The PDK used here is ASAP7 with modified .lib files: the timing, capacitance and power values were changed, while the .lef, .gds and wire RC files are unchanged. All results below are for the modified .lib, and differ from what the original PDK gives.

## src/rtl/num_stream_tx_pkg.sv

```systemverilog
// Shared types and widths for the number-stream initiator.
// The compute block consumes 4-bit operands and a 2-bit mode, and returns a 6-bit signed result.
package num_stream_pkg;

  localparam int NUM_W  = 4;
  localparam int MODE_W = 2;
  localparam int RES_W  = 6;

  typedef enum logic [1:0] {
    IDLE,
    SEND,
    WAIT,
    RESP
  } state_t;

  typedef logic signed [RES_W-1:0] result_t;

endpackage

```

## src/rtl/num_stream_tx_if.sv

```systemverilog
// Bundles the job request/response port and the burst protocol toward the compute block.
// The master side is the initiator; the slave side is the requester plus the compute block.
interface num_stream_tx_if #(
  parameter int N = 8
);
  import num_stream_pkg::*;

  logic                  req_valid;
  logic                  req_ready;
  logic [NUM_W*N-1:0]    req_numbers;
  logic [MODE_W-1:0]     req_mode;

  logic                  in_valid;
  logic [NUM_W-1:0]      in_number;
  logic [MODE_W-1:0]     mode;
  logic                  out_valid;
  result_t               out_result;

  logic                  rsp_valid;
  result_t               rsp_result;
  logic                  rsp_timeout;
  logic                  proto_err;

  modport master (
    input  req_valid, req_numbers, req_mode, out_valid, out_result,
    output req_ready, in_valid, in_number, mode, rsp_valid, rsp_result,
           rsp_timeout, proto_err
  );

  modport slave (
    output req_valid, req_numbers, req_mode, out_valid, out_result,
    input  req_ready, in_valid, in_number, mode, rsp_valid, rsp_result,
           rsp_timeout, proto_err
  );

endinterface

```

## src/rtl/num_stream_tx.sv

```systemverilog
// Serialises one job of N operands as an in_valid burst, then waits (bounded) for the
// compute block's result and returns it as a one-cycle response. All outputs registered.
module num_stream_tx
  import num_stream_pkg::*;
#(
  parameter int N       = 8,
  parameter int TIMEOUT = 64
) (
  input  logic             clk,
  input  logic             rst_n,
  num_stream_tx_if.master  bus
);

  localparam int IDX_W = $clog2(N + 1);
  localparam int CNT_W = $clog2(TIMEOUT + 1);

  state_t               state_q, state_d;
  logic [IDX_W-1:0]     idx_q, idx_d;
  logic [CNT_W-1:0]     cnt_q, cnt_d;
  logic [NUM_W*N-1:0]   nums_q, nums_d;
  logic                 req_ready_q, req_ready_d;
  logic                 in_valid_q, in_valid_d;
  logic [NUM_W-1:0]     in_number_q, in_number_d;
  logic [MODE_W-1:0]    mode_q, mode_d;
  logic                 rsp_valid_q, rsp_valid_d;
  result_t              rsp_result_q, rsp_result_d;
  logic                 rsp_timeout_q, rsp_timeout_d;
  logic                 proto_err_q, proto_err_d;

  always_ff @(posedge clk or negedge rst_n) begin
    if (!rst_n) begin
      state_q       <= IDLE;
      idx_q         <= '0;
      cnt_q         <= '0;
      nums_q        <= '0;
      req_ready_q   <= 1'b1;
      in_valid_q    <= 1'b0;
      in_number_q   <= '0;
      mode_q        <= '0;
      rsp_valid_q   <= 1'b0;
      rsp_result_q  <= '0;
      rsp_timeout_q <= 1'b0;
      proto_err_q   <= 1'b0;
    end else begin
      state_q       <= state_d;
      idx_q         <= idx_d;
      cnt_q         <= cnt_d;
      nums_q        <= nums_d;
      req_ready_q   <= req_ready_d;
      in_valid_q    <= in_valid_d;
      in_number_q   <= in_number_d;
      mode_q        <= mode_d;
      rsp_valid_q   <= rsp_valid_d;
      rsp_result_q  <= rsp_result_d;
      rsp_timeout_q <= rsp_timeout_d;
      proto_err_q   <= proto_err_d;
    end
  end

  always_comb begin
    state_d       = state_q;
    idx_d         = idx_q;
    cnt_d         = cnt_q;
    nums_d        = nums_q;
    req_ready_d   = req_ready_q;
    in_valid_d    = in_valid_q;
    in_number_d   = in_number_q;
    mode_d        = mode_q;
    rsp_valid_d   = 1'b0;
    rsp_result_d  = rsp_result_q;
    rsp_timeout_d = rsp_timeout_q;
    proto_err_d   = proto_err_q;

    case (state_q)
      IDLE: begin
        if (bus.req_valid) begin
          // Element 0 goes out straight from the request; the rest are shifted out of nums_q.
          state_d     = SEND;
          req_ready_d = 1'b0;
          in_valid_d  = 1'b1;
          in_number_d = bus.req_numbers[NUM_W-1:0];
          mode_d      = bus.req_mode;
          nums_d      = bus.req_numbers >> NUM_W;
          idx_d       = IDX_W'(1);
        end
      end

      SEND: begin
        if (bus.out_valid) begin
          proto_err_d = 1'b1;
        end
        if (idx_q == IDX_W'(N)) begin
          state_d     = WAIT;
          in_valid_d  = 1'b0;
          in_number_d = '0;
          mode_d      = '0;
          cnt_d       = '0;
        end else begin
          in_number_d = nums_q[NUM_W-1:0];
          nums_d      = nums_q >> NUM_W;
          mode_d      = '0;
          idx_d       = idx_q + IDX_W'(1);
        end
      end

      WAIT: begin
        // A result on the last permitted cycle takes priority over the timeout.
        if (bus.out_valid) begin
          state_d       = RESP;
          rsp_valid_d   = 1'b1;
          rsp_result_d  = bus.out_result;
          rsp_timeout_d = 1'b0;
        end else if (cnt_q + CNT_W'(1) == CNT_W'(TIMEOUT)) begin
          state_d       = RESP;
          rsp_valid_d   = 1'b1;
          rsp_result_d  = '0;
          rsp_timeout_d = 1'b1;
        end else begin
          cnt_d = cnt_q + CNT_W'(1);
        end
      end

      RESP: begin
        state_d     = IDLE;
        req_ready_d = 1'b1;
      end

      default: begin
        state_d     = IDLE;
        req_ready_d = 1'b1;
      end
    endcase
  end

  assign bus.req_ready   = req_ready_q;
  assign bus.in_valid    = in_valid_q;
  assign bus.in_number   = in_number_q;
  assign bus.mode        = mode_q;
  assign bus.rsp_valid   = rsp_valid_q;
  assign bus.rsp_result  = rsp_result_q;
  assign bus.rsp_timeout = rsp_timeout_q;
  assign bus.proto_err   = proto_err_q;

endmodule

```

## src/flat_wrapper.sv

```systemverilog
// flat-port wrapper written by rule: the top's interface ports become plain ports
module num_stream_tx_flat import num_stream_pkg::*;
#(
  parameter int N       = 8,
  parameter int TIMEOUT = 64
)
  (clk, rst_n, bus_req_valid, bus_req_numbers, bus_req_mode, bus_out_valid, bus_out_result, bus_req_ready, bus_in_valid, bus_in_number, bus_mode, bus_rsp_valid, bus_rsp_result, bus_rsp_timeout, bus_proto_err);
  num_stream_tx_if #(.N(N)) bus_i ();
  input  logic clk;
  input  logic rst_n;
  input wire logic [$bits(bus_i.req_valid)-1:0] bus_req_valid;
  input wire logic [$bits(bus_i.req_numbers)-1:0] bus_req_numbers;
  input wire logic [$bits(bus_i.req_mode)-1:0] bus_req_mode;
  input wire logic [$bits(bus_i.out_valid)-1:0] bus_out_valid;
  input wire logic [$bits(bus_i.out_result)-1:0] bus_out_result;
  output wire logic [$bits(bus_i.req_ready)-1:0] bus_req_ready;
  output wire logic [$bits(bus_i.in_valid)-1:0] bus_in_valid;
  output wire logic [$bits(bus_i.in_number)-1:0] bus_in_number;
  output wire logic [$bits(bus_i.mode)-1:0] bus_mode;
  output wire logic [$bits(bus_i.rsp_valid)-1:0] bus_rsp_valid;
  output wire logic [$bits(bus_i.rsp_result)-1:0] bus_rsp_result;
  output wire logic [$bits(bus_i.rsp_timeout)-1:0] bus_rsp_timeout;
  output wire logic [$bits(bus_i.proto_err)-1:0] bus_proto_err;
  assign bus_i.req_valid = bus_req_valid;
  assign bus_i.req_numbers = bus_req_numbers;
  assign bus_i.req_mode = bus_req_mode;
  assign bus_i.out_valid = bus_out_valid;
  assign bus_i.out_result = bus_out_result;
  assign bus_req_ready = bus_i.req_ready;
  assign bus_in_valid = bus_i.in_valid;
  assign bus_in_number = bus_i.in_number;
  assign bus_mode = bus_i.mode;
  assign bus_rsp_valid = bus_i.rsp_valid;
  assign bus_rsp_result = bus_i.rsp_result;
  assign bus_rsp_timeout = bus_i.rsp_timeout;
  assign bus_proto_err = bus_i.proto_err;
  num_stream_tx #(.N(N), .TIMEOUT(TIMEOUT)) u_core (.clk(clk), .rst_n(rst_n), .bus(bus_i));
endmodule
```

## config.mk

```make
export PLATFORM = asap7
export DESIGN_NAME = num_stream_tx_flat
export DESIGN_NICKNAME = d
export VERILOG_FILES = /design/src/rtl/num_stream_tx_pkg.sv /design/src/rtl/num_stream_tx_if.sv /design/src/rtl/num_stream_tx.sv /design/src/flat_wrapper.sv
export SDC_FILE = /design/constraint.sdc
export NUM_CORES = 1
export LEC_CHECK = 0
export BUFFER_PORTS_ARGS = -buffer_cell BUFx4_ASAP7_75t_R
export CAP_MARGIN = 25
export CORE_AREA = 0.5 0.5 11.6 14.5
export CORNER = TC
export DETAILED_ROUTE_END_ITERATION = 10
export DIE_AREA = 0 0 12.1 15
export PLACE_DENSITY = 0.54
export SLEW_MARGIN = 10
export SYNTH_ARGS = -nofsm -noshare
export SYNTH_HDL_FRONTEND = slang
export SYNTH_SLANG_ARGS = --single-unit
export TC_NLDM_LIB_FILES = /design/modified/asap7sc7p5t_AO_RVT_TT_nldm_211120.lib /design/modified/asap7sc7p5t_INVBUF_RVT_TT_nldm_220122.lib /design/modified/asap7sc7p5t_OA_RVT_TT_nldm_211120.lib /design/modified/asap7sc7p5t_SIMPLE_RVT_TT_nldm_211120.lib /design/modified/asap7sc7p5t_SEQ_RVT_TT_nldm_220123.lib
```

## constraint.sdc

```tcl
# times in ps, capacitances in fF
create_clock -name clk -period 320 [get_ports clk]
set_clock_uncertainty 15 [all_clocks]
set_input_delay 48 -clock clk [delete_from_list [all_inputs] [get_ports clk]]
set_output_delay 48 -clock clk [all_outputs]
set_load 0.5 [all_outputs]
```

## asap7_excerpts/config.mk

```make
# From asap7/config.mk (excerpt)
# A value set with ?= is a default, which the design's own settings replace.
export DONT_USE_CELLS          = *x1p*_ASAP7* *xp*_ASAP7*
export DONT_USE_CELLS          += SDF* ICG*
export PLACE_DENSITY ?= 0.60
export MIN_ROUTING_LAYER       ?= M2
export MIN_CLK_ROUTING_LAYER   ?= M4
export MAX_ROUTING_LAYER       ?= M7
```

## asap7_excerpts/tech.lef

```lef
# From asap7/lef/asap7_tech_1x_201209.lef (excerpt)
LAYER M1
  TYPE ROUTING ;
  DIRECTION VERTICAL ;
  PITCH 0.036 ;
  WIDTH 0.018 ;
END M1
LAYER M2
  TYPE ROUTING ;
  DIRECTION HORIZONTAL ;
  WIDTH 0.018 ;
  PITCH 0.045 0.036 ;
END M2
LAYER M3
  TYPE ROUTING ;
  DIRECTION VERTICAL ;
  PITCH 0.036 ;
  WIDTH 0.018 ;
END M3
LAYER M4
  TYPE ROUTING ;
  DIRECTION HORIZONTAL ;
  PITCH 0.048 ;
  WIDTH 0.024 ;
END M4
LAYER M5
  TYPE ROUTING ;
  DIRECTION VERTICAL ;
  PITCH 0.048 ;
  WIDTH 0.024 ;
END M5
LAYER M6
  TYPE ROUTING ;
  DIRECTION HORIZONTAL ;
  PITCH 0.064 ;
  WIDTH 0.032 ;
END M6
LAYER M7
  TYPE ROUTING ;
  DIRECTION VERTICAL ;
  PITCH 0.064 ;
  WIDTH 0.032 ;
  TYPE ROUTING ;
  DIRECTION VERTICAL ;
END M7
# From asap7/lef/asap7sc7p5t_28_R_1x_220121a.lef (excerpt)
SITE asap7sc7p5t
  CLASS CORE ;
  SIZE 0.054 BY 0.270 ;
END asap7sc7p5t
```

## asap7_excerpts/setRC.tcl

```tcl
# From asap7/setRC.tcl (excerpt)
# Resistance in kohm and capacitance in fF, per um of wire. Final timing uses extracted values instead.
set_layer_rc -layer M2 -resistance 4.62311E-02 -capacitance 1.84542E-01
set_layer_rc -layer M3 -resistance 3.63251E-02 -capacitance 1.53955E-01
set_layer_rc -layer M4 -resistance 2.03083E-02 -capacitance 1.89434E-01
set_layer_rc -layer M5 -resistance 1.93005E-02 -capacitance 1.71593E-01
set_layer_rc -layer M6 -resistance 1.18619E-02 -capacitance 1.76146E-01
set_layer_rc -layer M7 -resistance 1.25311E-02 -capacitance 1.47030E-01
set_wire_rc -signal -resistance 3.23151E-02 -capacitance 1.73323E-01
set_wire_rc -clock -resistance 5.13971E-02 -capacitance 1.44549E-01
```

## asap7_excerpts/modified/cells.lib

```liberty
/* modified .lib: these are not the original PDK's values */
/* An excerpt, not the whole library; the values are the modified ones that the flow read. Cells:
   for some kinds of gate, the type with the most instances after synthesis. It also covers part of
   the worst setup path after layout. Delay tables are given for some arcs of that path, cut to the
   rows and columns near its slews and loads. Of an arc's conditions, only those that set its delay
   on the path are kept. Further tables are examples, with their first few index points only. All
   files have the units and conditions of the first. Other cells, attributes and tables are omitted.
   */
/* /design/modified/asap7sc7p5t_AO_RVT_TT_nldm_211120.lib (modified) */
library (asap7sc7p5t_AO_RVT_TT_nldm_211120) {
  delay_model : table_lookup;
  capacitive_load_unit (1,ff);
  leakage_power_unit : "1pW";
  time_unit : "1ps";
  voltage_unit : "1V";
  input_threshold_pct_fall : 50;
  input_threshold_pct_rise : 50;
  nom_voltage : 0.7;
  output_threshold_pct_fall : 50;
  output_threshold_pct_rise : 50;
  slew_lower_threshold_pct_fall : 10;
  slew_lower_threshold_pct_rise : 10;
  slew_upper_threshold_pct_fall : 90;
  slew_upper_threshold_pct_rise : 90;
  lu_table_template (delay_template_7x7_x1) {
    variable_1 : input_net_transition;
    variable_2 : total_output_net_capacitance;
  }
  cell (AO21x1_ASAP7_75t_R) {
    area : 0.08748;
    leakage_power () {
      value : 107.986;
    }
    pin (Y) {
      direction : output;
      function : "(A1 * A2) + (B)";
    }
    pin (A1) {
      direction : input;
      capacitance : 0.561585;
    }
    pin (A2) {
      direction : input;
      capacitance : 0.57572;
    }
    pin (B) {
      direction : input;
      capacitance : 0.576444;
    }
  }
  cell (AO22x1_ASAP7_75t_R) {
    area : 0.13122;
    pin (Y) {
      direction : output;
      function : "(A1 * A2) + (B1 * B2)";
      timing () {
        related_pin : "A2";
        timing_sense : positive_unate;
        timing_type : combinational;
        when : "(A1 * !B1 * B2)";
        cell_rise (delay_template_7x7_x1) {
          index_1 ("5, 10, 20");
          index_2 ("0.72, 1.44");
          values ( \
            "19.7279, 23.0707", \
            "21.1109, 24.4481", \
            "24.1425, 27.4708" \
          );
        }
      }
    }
    pin (A1) {
      direction : input;
      capacitance : 0.377019;
    }
    pin (A2) {
      direction : input;
      capacitance : 0.412662;
    }
    pin (B1) {
      direction : input;
      capacitance : 0.400901;
    }
    pin (B2) {
      direction : input;
      capacitance : 0.427676;
    }
  }
}
/* /design/modified/asap7sc7p5t_INVBUF_RVT_TT_nldm_220122.lib (modified) */
library (asap7sc7p5t_INVBUF_RVT_TT_nldm_211120) {
  lu_table_template (delay_template_7x7_x1) {
    variable_1 : input_net_transition;
    variable_2 : total_output_net_capacitance;
  }
  power_lut_template (power_template_7x7_x1) {
    variable_1 : input_transition_time;
    variable_2 : total_output_net_capacitance;
  }
  cell (BUFx2_ASAP7_75t_R) {
    area : 0.0729;
    leakage_power () {
      value : 99.591;
    }
    pin (Y) {
      direction : output;
      function : "A";
    }
    pin (A) {
      direction : input;
      capacitance : 0.705248;
    }
  }
  cell (BUFx6f_ASAP7_75t_R) {
    area : 0.1458;
    pin (Y) {
      direction : output;
      function : "A";
      timing () {
        related_pin : "A";
        timing_sense : positive_unate;
        timing_type : combinational;
        cell_rise (delay_template_7x7_x1) {
          index_1 ("10, 20, 40, 80");
          index_2 ("11.52, 23.04, 46.08");
          values ( \
            "26.7902, 36.0083, 54.0205", \
            "30.5928, 39.8026, 57.7166", \
            "36.5147, 45.7706, 63.723", \
            "44.6208, 53.8886, 71.8844" \
          );
        }
      }
    }
    pin (A) {
      direction : input;
      capacitance : 1.58779;
    }
  }
  cell (INVx1_ASAP7_75t_R) {
    area : 0.04374;
    leakage_power () {
      value : 38.8807;
    }
    pin (Y) {
      direction : output;
      function : "!A";
      internal_power () {
        related_pin : "A";
        rise_power (power_template_7x7_x1) {
          index_1 ("5, 10, 20");
          index_2 ("0.72, 1.44, 2.88");
          values ( \
            "0.0936135, 0.0960629, 0.0977176", \
            "0.0895025, 0.0918133, 0.0925209", \
            "0.0880611, 0.0895217, 0.0924254" \
          );
        }
      }
    }
    pin (A) {
      direction : input;
      capacitance : 0.638526;
    }
  }
  cell (INVx2_ASAP7_75t_R) {
    area : 0.05832;
    pin (Y) {
      direction : output;
      function : "!A";
      timing () {
        related_pin : "A";
        timing_sense : negative_unate;
        timing_type : combinational;
        cell_rise (delay_template_7x7_x1) {
          index_1 ("20, 40, 80");
          index_2 ("1.44, 2.88");
          values ( \
            "11.4028, 15.2638", \
            "15.315, 20.686", \
            "20.6256, 28.0599" \
          );
        }
      }
    }
    pin (A) {
      direction : input;
      capacitance : 1.22859;
    }
  }
}
/* /design/modified/asap7sc7p5t_OA_RVT_TT_nldm_211120.lib (modified) */
library (asap7sc7p5t_OA_RVT_TT_nldm_211120) {
  lu_table_template (delay_template_7x7_x1) {
    variable_1 : input_net_transition;
    variable_2 : total_output_net_capacitance;
  }
  power_lut_template (power_template_7x7_x1) {
    variable_1 : input_transition_time;
    variable_2 : total_output_net_capacitance;
  }
  cell (OA21x2_ASAP7_75t_R) {
    area : 0.10206;
    leakage_power () {
      value : 152.927;
    }
    pin (Y) {
      direction : output;
      function : "(A1 * B) + (A2 * B)";
      timing () {
        related_pin : "A1";
        timing_sense : positive_unate;
        timing_type : combinational;
        cell_rise (delay_template_7x7_x1) {
          index_1 ("5, 10, 20");
          index_2 ("1.44, 2.88, 5.76");
          values ( \
            "15.9865, 18.7817, 23.633", \
            "17.1392, 19.9324, 24.7778", \
            "19.6481, 22.3989, 27.2528" \
          );
        }
      }
      internal_power () {
        related_pin : "B";
        when : "(!A1 * A2)";
        rise_power (power_template_7x7_x1) {
          index_1 ("5, 10, 20");
          index_2 ("1.44, 2.88");
          values ( \
            "0.193944, 0.203316", \
            "0.189809, 0.198899", \
            "0.185137, 0.189345" \
          );
        }
      }
    }
    pin (A1) {
      direction : input;
      capacitance : 0.643433;
    }
    pin (A2) {
      direction : input;
      capacitance : 0.678474;
    }
    pin (B) {
      direction : input;
      capacitance : 0.664279;
    }
  }
}
/* /design/modified/asap7sc7p5t_SIMPLE_RVT_TT_nldm_211120.lib (modified) */
library (asap7sc7p5t_SIMPLE_RVT_TT_nldm_211120) {
  lu_table_template (delay_template_7x7_x1) {
    variable_1 : input_net_transition;
    variable_2 : total_output_net_capacitance;
  }
  cell (AND3x1_ASAP7_75t_R) {
    area : 0.08748;
    leakage_power () {
      value : 59.4484;
    }
    pin (Y) {
      direction : output;
      function : "(A * B * C)";
    }
    pin (A) {
      direction : input;
      capacitance : 0.654628;
    }
    pin (B) {
      direction : input;
      capacitance : 0.613847;
    }
    pin (C) {
      direction : input;
      capacitance : 0.613042;
    }
  }
  cell (AND5x1_ASAP7_75t_R) {
    area : 0.11664;
    pin (Y) {
      direction : output;
      function : "(A * B * C * D * E)";
      timing () {
        related_pin : "B";
        timing_sense : positive_unate;
        timing_type : combinational;
        cell_rise (delay_template_7x7_x1) {
          index_1 ("5, 10, 20, 40");
          index_2 ("5.76, 11.52, 23.04");
          values ( \
            "66.921, 94.4505, 147.892", \
            "68.2207, 95.7479, 149.17", \
            "70.8516, 98.3848, 151.837", \
            "76.0419, 103.591, 157.036" \
          );
        }
      }
    }
    pin (A) {
      direction : input;
      capacitance : 0.572154;
    }
    pin (B) {
      direction : input;
      capacitance : 0.519105;
    }
    pin (C) {
      direction : input;
      capacitance : 0.518075;
    }
    pin (D) {
      direction : input;
      capacitance : 0.519672;
    }
    pin (E) {
      direction : input;
      capacitance : 0.560577;
    }
  }
  cell (NAND2x1_ASAP7_75t_R) {
    area : 0.08748;
    leakage_power () {
      value : 45.6178;
    }
    pin (Y) {
      direction : output;
      function : "(!A) + (!B)";
      timing () {
        related_pin : "A";
        timing_sense : negative_unate;
        timing_type : combinational;
        cell_rise (delay_template_7x7_x1) {
          index_1 ("5, 10");
          index_2 ("0.72, 1.44, 2.88");
          values ( \
            "9.6507, 12.4074, 17.7842", \
            "11.246, 14.0932, 19.4521" \
          );
        }
      }
    }
    pin (A) {
      direction : input;
      capacitance : 1.25753;
    }
    pin (B) {
      direction : input;
      capacitance : 1.25772;
    }
  }
  cell (NOR2x1_ASAP7_75t_R) {
    area : 0.08748;
    leakage_power () {
      value : 55.8027;
    }
    pin (Y) {
      direction : output;
      function : "(!A * !B)";
      timing () {
        related_pin : "A";
        timing_sense : negative_unate;
        timing_type : combinational;
        cell_rise (delay_template_7x7_x1) {
          index_1 ("5, 10, 20");
          index_2 ("0.72, 1.44");
          values ( \
            "7.12204, 9.27502", \
            "8.27587, 10.4459", \
            "10.1078, 12.5224" \
          );
        }
      }
    }
    pin (A) {
      direction : input;
      capacitance : 0.951292;
    }
    pin (B) {
      direction : input;
      capacitance : 0.966321;
    }
  }
  cell (OR2x2_ASAP7_75t_R) {
    area : 0.08748;
    pin (Y) {
      direction : output;
      function : "(A) + (B)";
      timing () {
        related_pin : "B";
        timing_sense : positive_unate;
        timing_type : combinational;
        cell_rise (delay_template_7x7_x1) {
          index_1 ("40, 80");
          index_2 ("1.44, 2.88");
          values ( \
            "33.6381, 37.6944", \
            "42.6415, 46.853" \
          );
        }
      }
    }
    pin (A) {
      direction : input;
      capacitance : 0.633396;
    }
    pin (B) {
      direction : input;
      capacitance : 0.650955;
    }
  }
  cell (OR3x1_ASAP7_75t_R) {
    area : 0.08748;
    leakage_power () {
      value : 80.0171;
    }
    pin (Y) {
      direction : output;
      function : "(A) + (B) + (C)";
    }
    pin (A) {
      direction : input;
      capacitance : 0.739386;
    }
    pin (B) {
      direction : input;
      capacitance : 0.691328;
    }
    pin (C) {
      direction : input;
      capacitance : 0.691685;
    }
  }
  cell (TIEHIx1_ASAP7_75t_R) {
    area : 0.04374;
    leakage_power () {
      value : 0.640088;
    }
    pin (H) {
      direction : output;
      function : "1";
    }
  }
}
/* /design/modified/asap7sc7p5t_SEQ_RVT_TT_nldm_220123.lib (modified) */
library (asap7sc7p5t_SEQ_RVT_TT_nldm_220123) {
  lu_table_template (delay_template_7x7) {
    variable_1 : input_net_transition;
    variable_2 : total_output_net_capacitance;
  }
  power_lut_template (passive_power_template_7x1) {
    variable_1 : input_transition_time;
  }
  cell (DFFASRHQNx1_ASAP7_75t_R) {
    area : 0.37908;
    leakage_power () {
      value : 251.043;
    }
    pin (QN) {
      direction : output;
      function : "IQN";
      timing () {
        related_pin : "CLK";
        timing_sense : non_unate;
        timing_type : rising_edge;
        cell_fall (delay_template_7x7) {
          index_1 ("20, 40");
          index_2 ("1.44, 2.88, 5.76");
          values ( \
            "61.9526, 70.8601, 84.0229", \
            "67.5043, 76.4144, 89.5812" \
          );
        }
      }
    }
    pin (CLK) {
      direction : input;
      capacitance : 0.611027;
      internal_power () {
        when : "(!D * !RESETN * !SETN * !QN)";
        rise_power (passive_power_template_7x1) {
          index_1 ("5, 10");
          values ( \
            "0.267014, 0.264108" \
          );
        }
      }
    }
    pin (D) {
      direction : input;
      capacitance : 0.741416;
    }
    pin (RESETN) {
      direction : input;
      capacitance : 0.976523;
    }
    pin (SETN) {
      direction : input;
      capacitance : 1.42487;
    }
    ff (IQN,IQNN) {
      clear : "!SETN";
      clocked_on : "CLK";
      next_state : "!D";
      preset : "!RESETN";
    }
  }
}
```

(results with the modified .lib)
=== The excerpt's cells in the synthesized netlist ===
{| class="wikitable"
|+ Instances and area
! cell type !! number !! area of all instances (µm²)
|-
| DFFASRHQNx1 || 58 || 21.987
|-
| INVx1 || 58 || 2.537
|-
| OA21x2 || 32 || 3.266
|-
| AO21x1 || 28 || 2.449
|-
| AND3x1 || 24 || 2.100
|-
| BUFx2 || 16 || 1.166
|-
| OR3x1 || 9 || 0.787
|-
| NAND2x1 || 6 || 0.525
|-
| AO22x1 || 4 || 0.525
|-
| NOR2x1 || 4 || 0.350
|-
| OR2x2 || 3 || 0.262
|-
| AND5x1 || 2 || 0.233
|-
| INVx2 || 2 || 0.117
|-
| TIEHIx1 || 1 || 0.044
|-
| types not in the excerpt (16) || 70 || 8.413
|-
| total || 317 || 44.761
|}

=== Cell delays on the worst setup path of the routed design ===
Loads are pin plus wire capacitance. Wire resistance can move a delay away from a plain table lookup.

* Kind: reg2reg
* Launch clock arrival: 75.7 ps

{| class="wikitable"
|+ Arcs
! cell type !! arc !! edges !! input wire delay (ps) !! input slew (ps) !! fanout !! output load (fF) !! arc delay (ps)
|-
| DFFASRHQNx1 || CLK to QN || rise to fall || 0.0 || 25.0 || 6 || 5.30 || 83.1
|-
| INVx2 || A to Y || fall to rise || 0.3 || 54.5 || 2 || 1.46 || 17.3
|-
| AND5x1 || B to Y || rise to rise || 0.1 || 19.6 || 2 || 2.73 || 56.1
|-
| BUFx6f || A to Y || rise to rise || 0.3 || 39.9 || 28 || 24.42 || 45.7
|-
| OR2x2 || B to Y || rise to rise || 2.3 || 50.2 || 4 || 2.12 || 37.8
|-
| AO22x1 || A2 to Y || rise to rise || 0.3 || 17.7 || 1 || 0.90 || 24.3
|}

* Data arrival time: 343.3 ps
* Required time: 364.2 ps
* Path slack: 20.8 ps

(results with the modified .lib)
==> out/results.tsv <==
metric	value	unit
outcome	finished, final reports clean	
layout-drive-gt1-share	37.3	%
cts_resized	0	
gp_congestion	0.524	
fillers	808	
grt_first_pass_wirelength	1640	um
instances_no_fill	598	
synth_cell_types	30	
placed_area	56.7	um2
leakagePower	35.6	nW
startpoint_type	flop	
hold_path.class	input pin to flop	
synth_xor_area_share	0	%
period_share	93.5	%
avgSynthCellArea	0.141	um2
ios	61	
synth-seq-cells	58	
wl_per_cell	1.69	um
fmax	3340	MHz
critical_path_class	flop to flop	
path_cells	INVx2 -> AND5x1 -> BUFx6f -> OR2x2 -> AO22x1	
slowest_stage	DFFASRHQNx1	
grt_max_degree	40	
die_x	12.1	um
power.total	0.00105	W
cap_viol_max_count	0	
hold_viol_final	0	
cts_buffers	9	
clock_path_buffers	2	
drtPass1Iterations	3	
cts-root-buf	BUFx4	
dp_cells	536	
portBuffers	60	
drcViolationCount	0	
cp_slowest_stage_delay	83	ps
num_antenna_cells	0	
vias	3626	
setup_viol	0	
placeableCoreArea	152	um2
globalRouteOverflowTotal	0	
synth_fa_ha_area_share	0	%
wirelength	1010	um
syn_inst	317	
critPathBufInv	2	
slew_headroom	55.3	%
postCtsSetupBuffers	0	
tns	0	ps
cts_max_level	3	
syn-cell-area	44.8	um2
hpwl	711	um
yosys_warnings	1	
initial_core_util	29.5	%
syn2layout_area_growth	37.1	%
arrival	343	ps
clk_pin_slew_worst_paths	26	ps
final.min_clock_period	299	ps
viasPerCell	6.06	
rsz0062_at_grt	false	
final_cell_area	61.4	um2
cp-end-kind	flop	
finalMaxSlewViolations	0	
final_common_cell	BUFx4	
ctsHoldBuffers	35	
drt_iter0_drc	95	
seq_area_frac_synth	49.1	%
worst_slew_pin_slew	143	ps
ant_nets	0	
die_h	15	um
core.rowCount	51	
grt_pass1_vias	3591	
track_usage	6.97	%
ir_drop	4.66	mV
synth_compound_area_share	28.0	%
clock_latency	77	ps
layout.nets	535	
cp_max_fo	28	
p_per_area	17100	nW/um2
synth_comb_area_leader	compound AO/OA/AOI/OAI gates	
final_cell_mix	BUFx4, INVx1, DFFASRHQNx1, TIEHIx1, BUFx2	
path_delay_family	simple AND/OR/NAND/NOR gates	
cts_num_sinks	58	
die_area	182	um2
cp.required	364	ps
synthSimpleGateAreaFrac	13.8	%
cts_tree	done	
[cells in the mapped netlist (all sizes together)]
library cell  count  area, um2
TIEHI             1     0.0437
AO21             29       2.55
OA211             1      0.117
AO222             4      0.700
BUF              18       1.34
AND2              4      0.350
OAI21             7      0.816
AO221             2      0.292
OR2               3      0.262
INV              60       2.65
OR5               2      0.233
DFFASRHQN        58       22.0
AOI22             4      0.583
OAI22             1      0.146
AOI211            3      0.525
OR4               8      0.831
NAND2             6      0.525
AOI21            19       2.22
AND3             24       2.10
AO32              7      0.816
AND4              5      0.510
OR3               9      0.787
NOR2              4      0.350
OA21             32       3.27
AO22              4      0.525
AND5              2      0.233
[worst min-delay path, stage by stage]
cell and delay (ps):
BUFx2 17, BUFx4 28, AO32x1 23
[area by class of cell]
class                           count  area (um2)  area share (%)
Clock inverter                      7       0.408           0.665
Clock buffer                        9       0.919            1.50
Sequential cell                    58        22.0            35.8
Tap cell                          102        2.97            4.85
Inverter                           60        2.65            4.32
Timing Repair Buffer              124        11.2            18.2
Tie cell                           58        2.54            4.13
Multi-Input combinational cell    180        18.7            30.5
[final timing paths]
check                           slack, ps                                   end                          start  cells past startpoint
worst max-delay path                   21         u_core.nums_q[25]$_DFFE_PN0P_  u_core.state_q[0]$_DFFE_PN0P_                      5
worst min-delay path                    8  u_core.bus.rsp_result[0]$_DFFE_PN0P_              bus_out_result[0]                      3
worst max register to register         21         u_core.nums_q[25]$_DFFE_PN0P_  u_core.state_q[0]$_DFFE_PN0P_                      5
worst min register to register         41           u_core.idx_q[3]$_DFFE_PN0P_    u_core.idx_q[3]$_DFFE_PN0P_                      1
max in group asynchronous             168       u_core.bus.in_valid$_DFFE_PN0P_                          rst_n                      4
min in group asynchronous              19           u_core.cnt_q[6]$_DFFE_PN0P_                          rst_n                      3
[layer usage]
| metal | GRT usage, % | wire length [um] |
|---|---|---|
| M3 | 14.9 | 536 |
| M2 | 14.7 | 379 |
| M4 | 1.98 | 63 |
| M5 | 2.28 | 31 |
| M6 | 0 | 0 |
| M7 | 0 | 0 |
[sequential cells by signal, indices dropped and copies added (netlist names)]
name,cells
u_core.bus.rsp_timeout,1
u_core.bus.proto_err,1
u_core.bus.rsp_valid,1
u_core.nums_q,28
u_core.cnt_q,7
u_core.bus.in_number,4
u_core.bus.rsp_result,6
u_core.bus.req_ready,1
u_core.idx_q,4
u_core.bus.in_valid,1
u_core.state_q,2
u_core.bus.mode,2
[through the flow]
| stage | setup slack (ps) | hold WS [ps] | util (%) |
|---|---|---|---|
| final | 20.8 | 7.66 | 40.5 |
| after global routing | 8.47 | 2.80 | 40.5 |
| after CTS | 21.0 | 0.738 | 39.9 |
| after detailed placement | 23.2 | 42.1 | 37.4 |
| after global placement | 25.7 | 42.0 | 37.4 |
| after floorplan | 21.7 | 6.87 | - |
[power by group]
group	internal [W]	switching, W
logic	0.000271	0.000269
registers	0.000308	0.0000511
clock network	0.0000541	0.0000961
total	0.000633	0.000416
[cells by family (layout without fill, tap and decap cells)]
| family | Yosys count | count (layout) |
|---|---|---|
| AOI/OAI and AO/OA | 113 | 113 |
| buffers and inverters | 78 | 200 |
| DFF | 58 | 58 |
| other | 1 | 58 |
| and+or+nand+nor | 67 | 67 |
(Power assumes the default switching activity.)
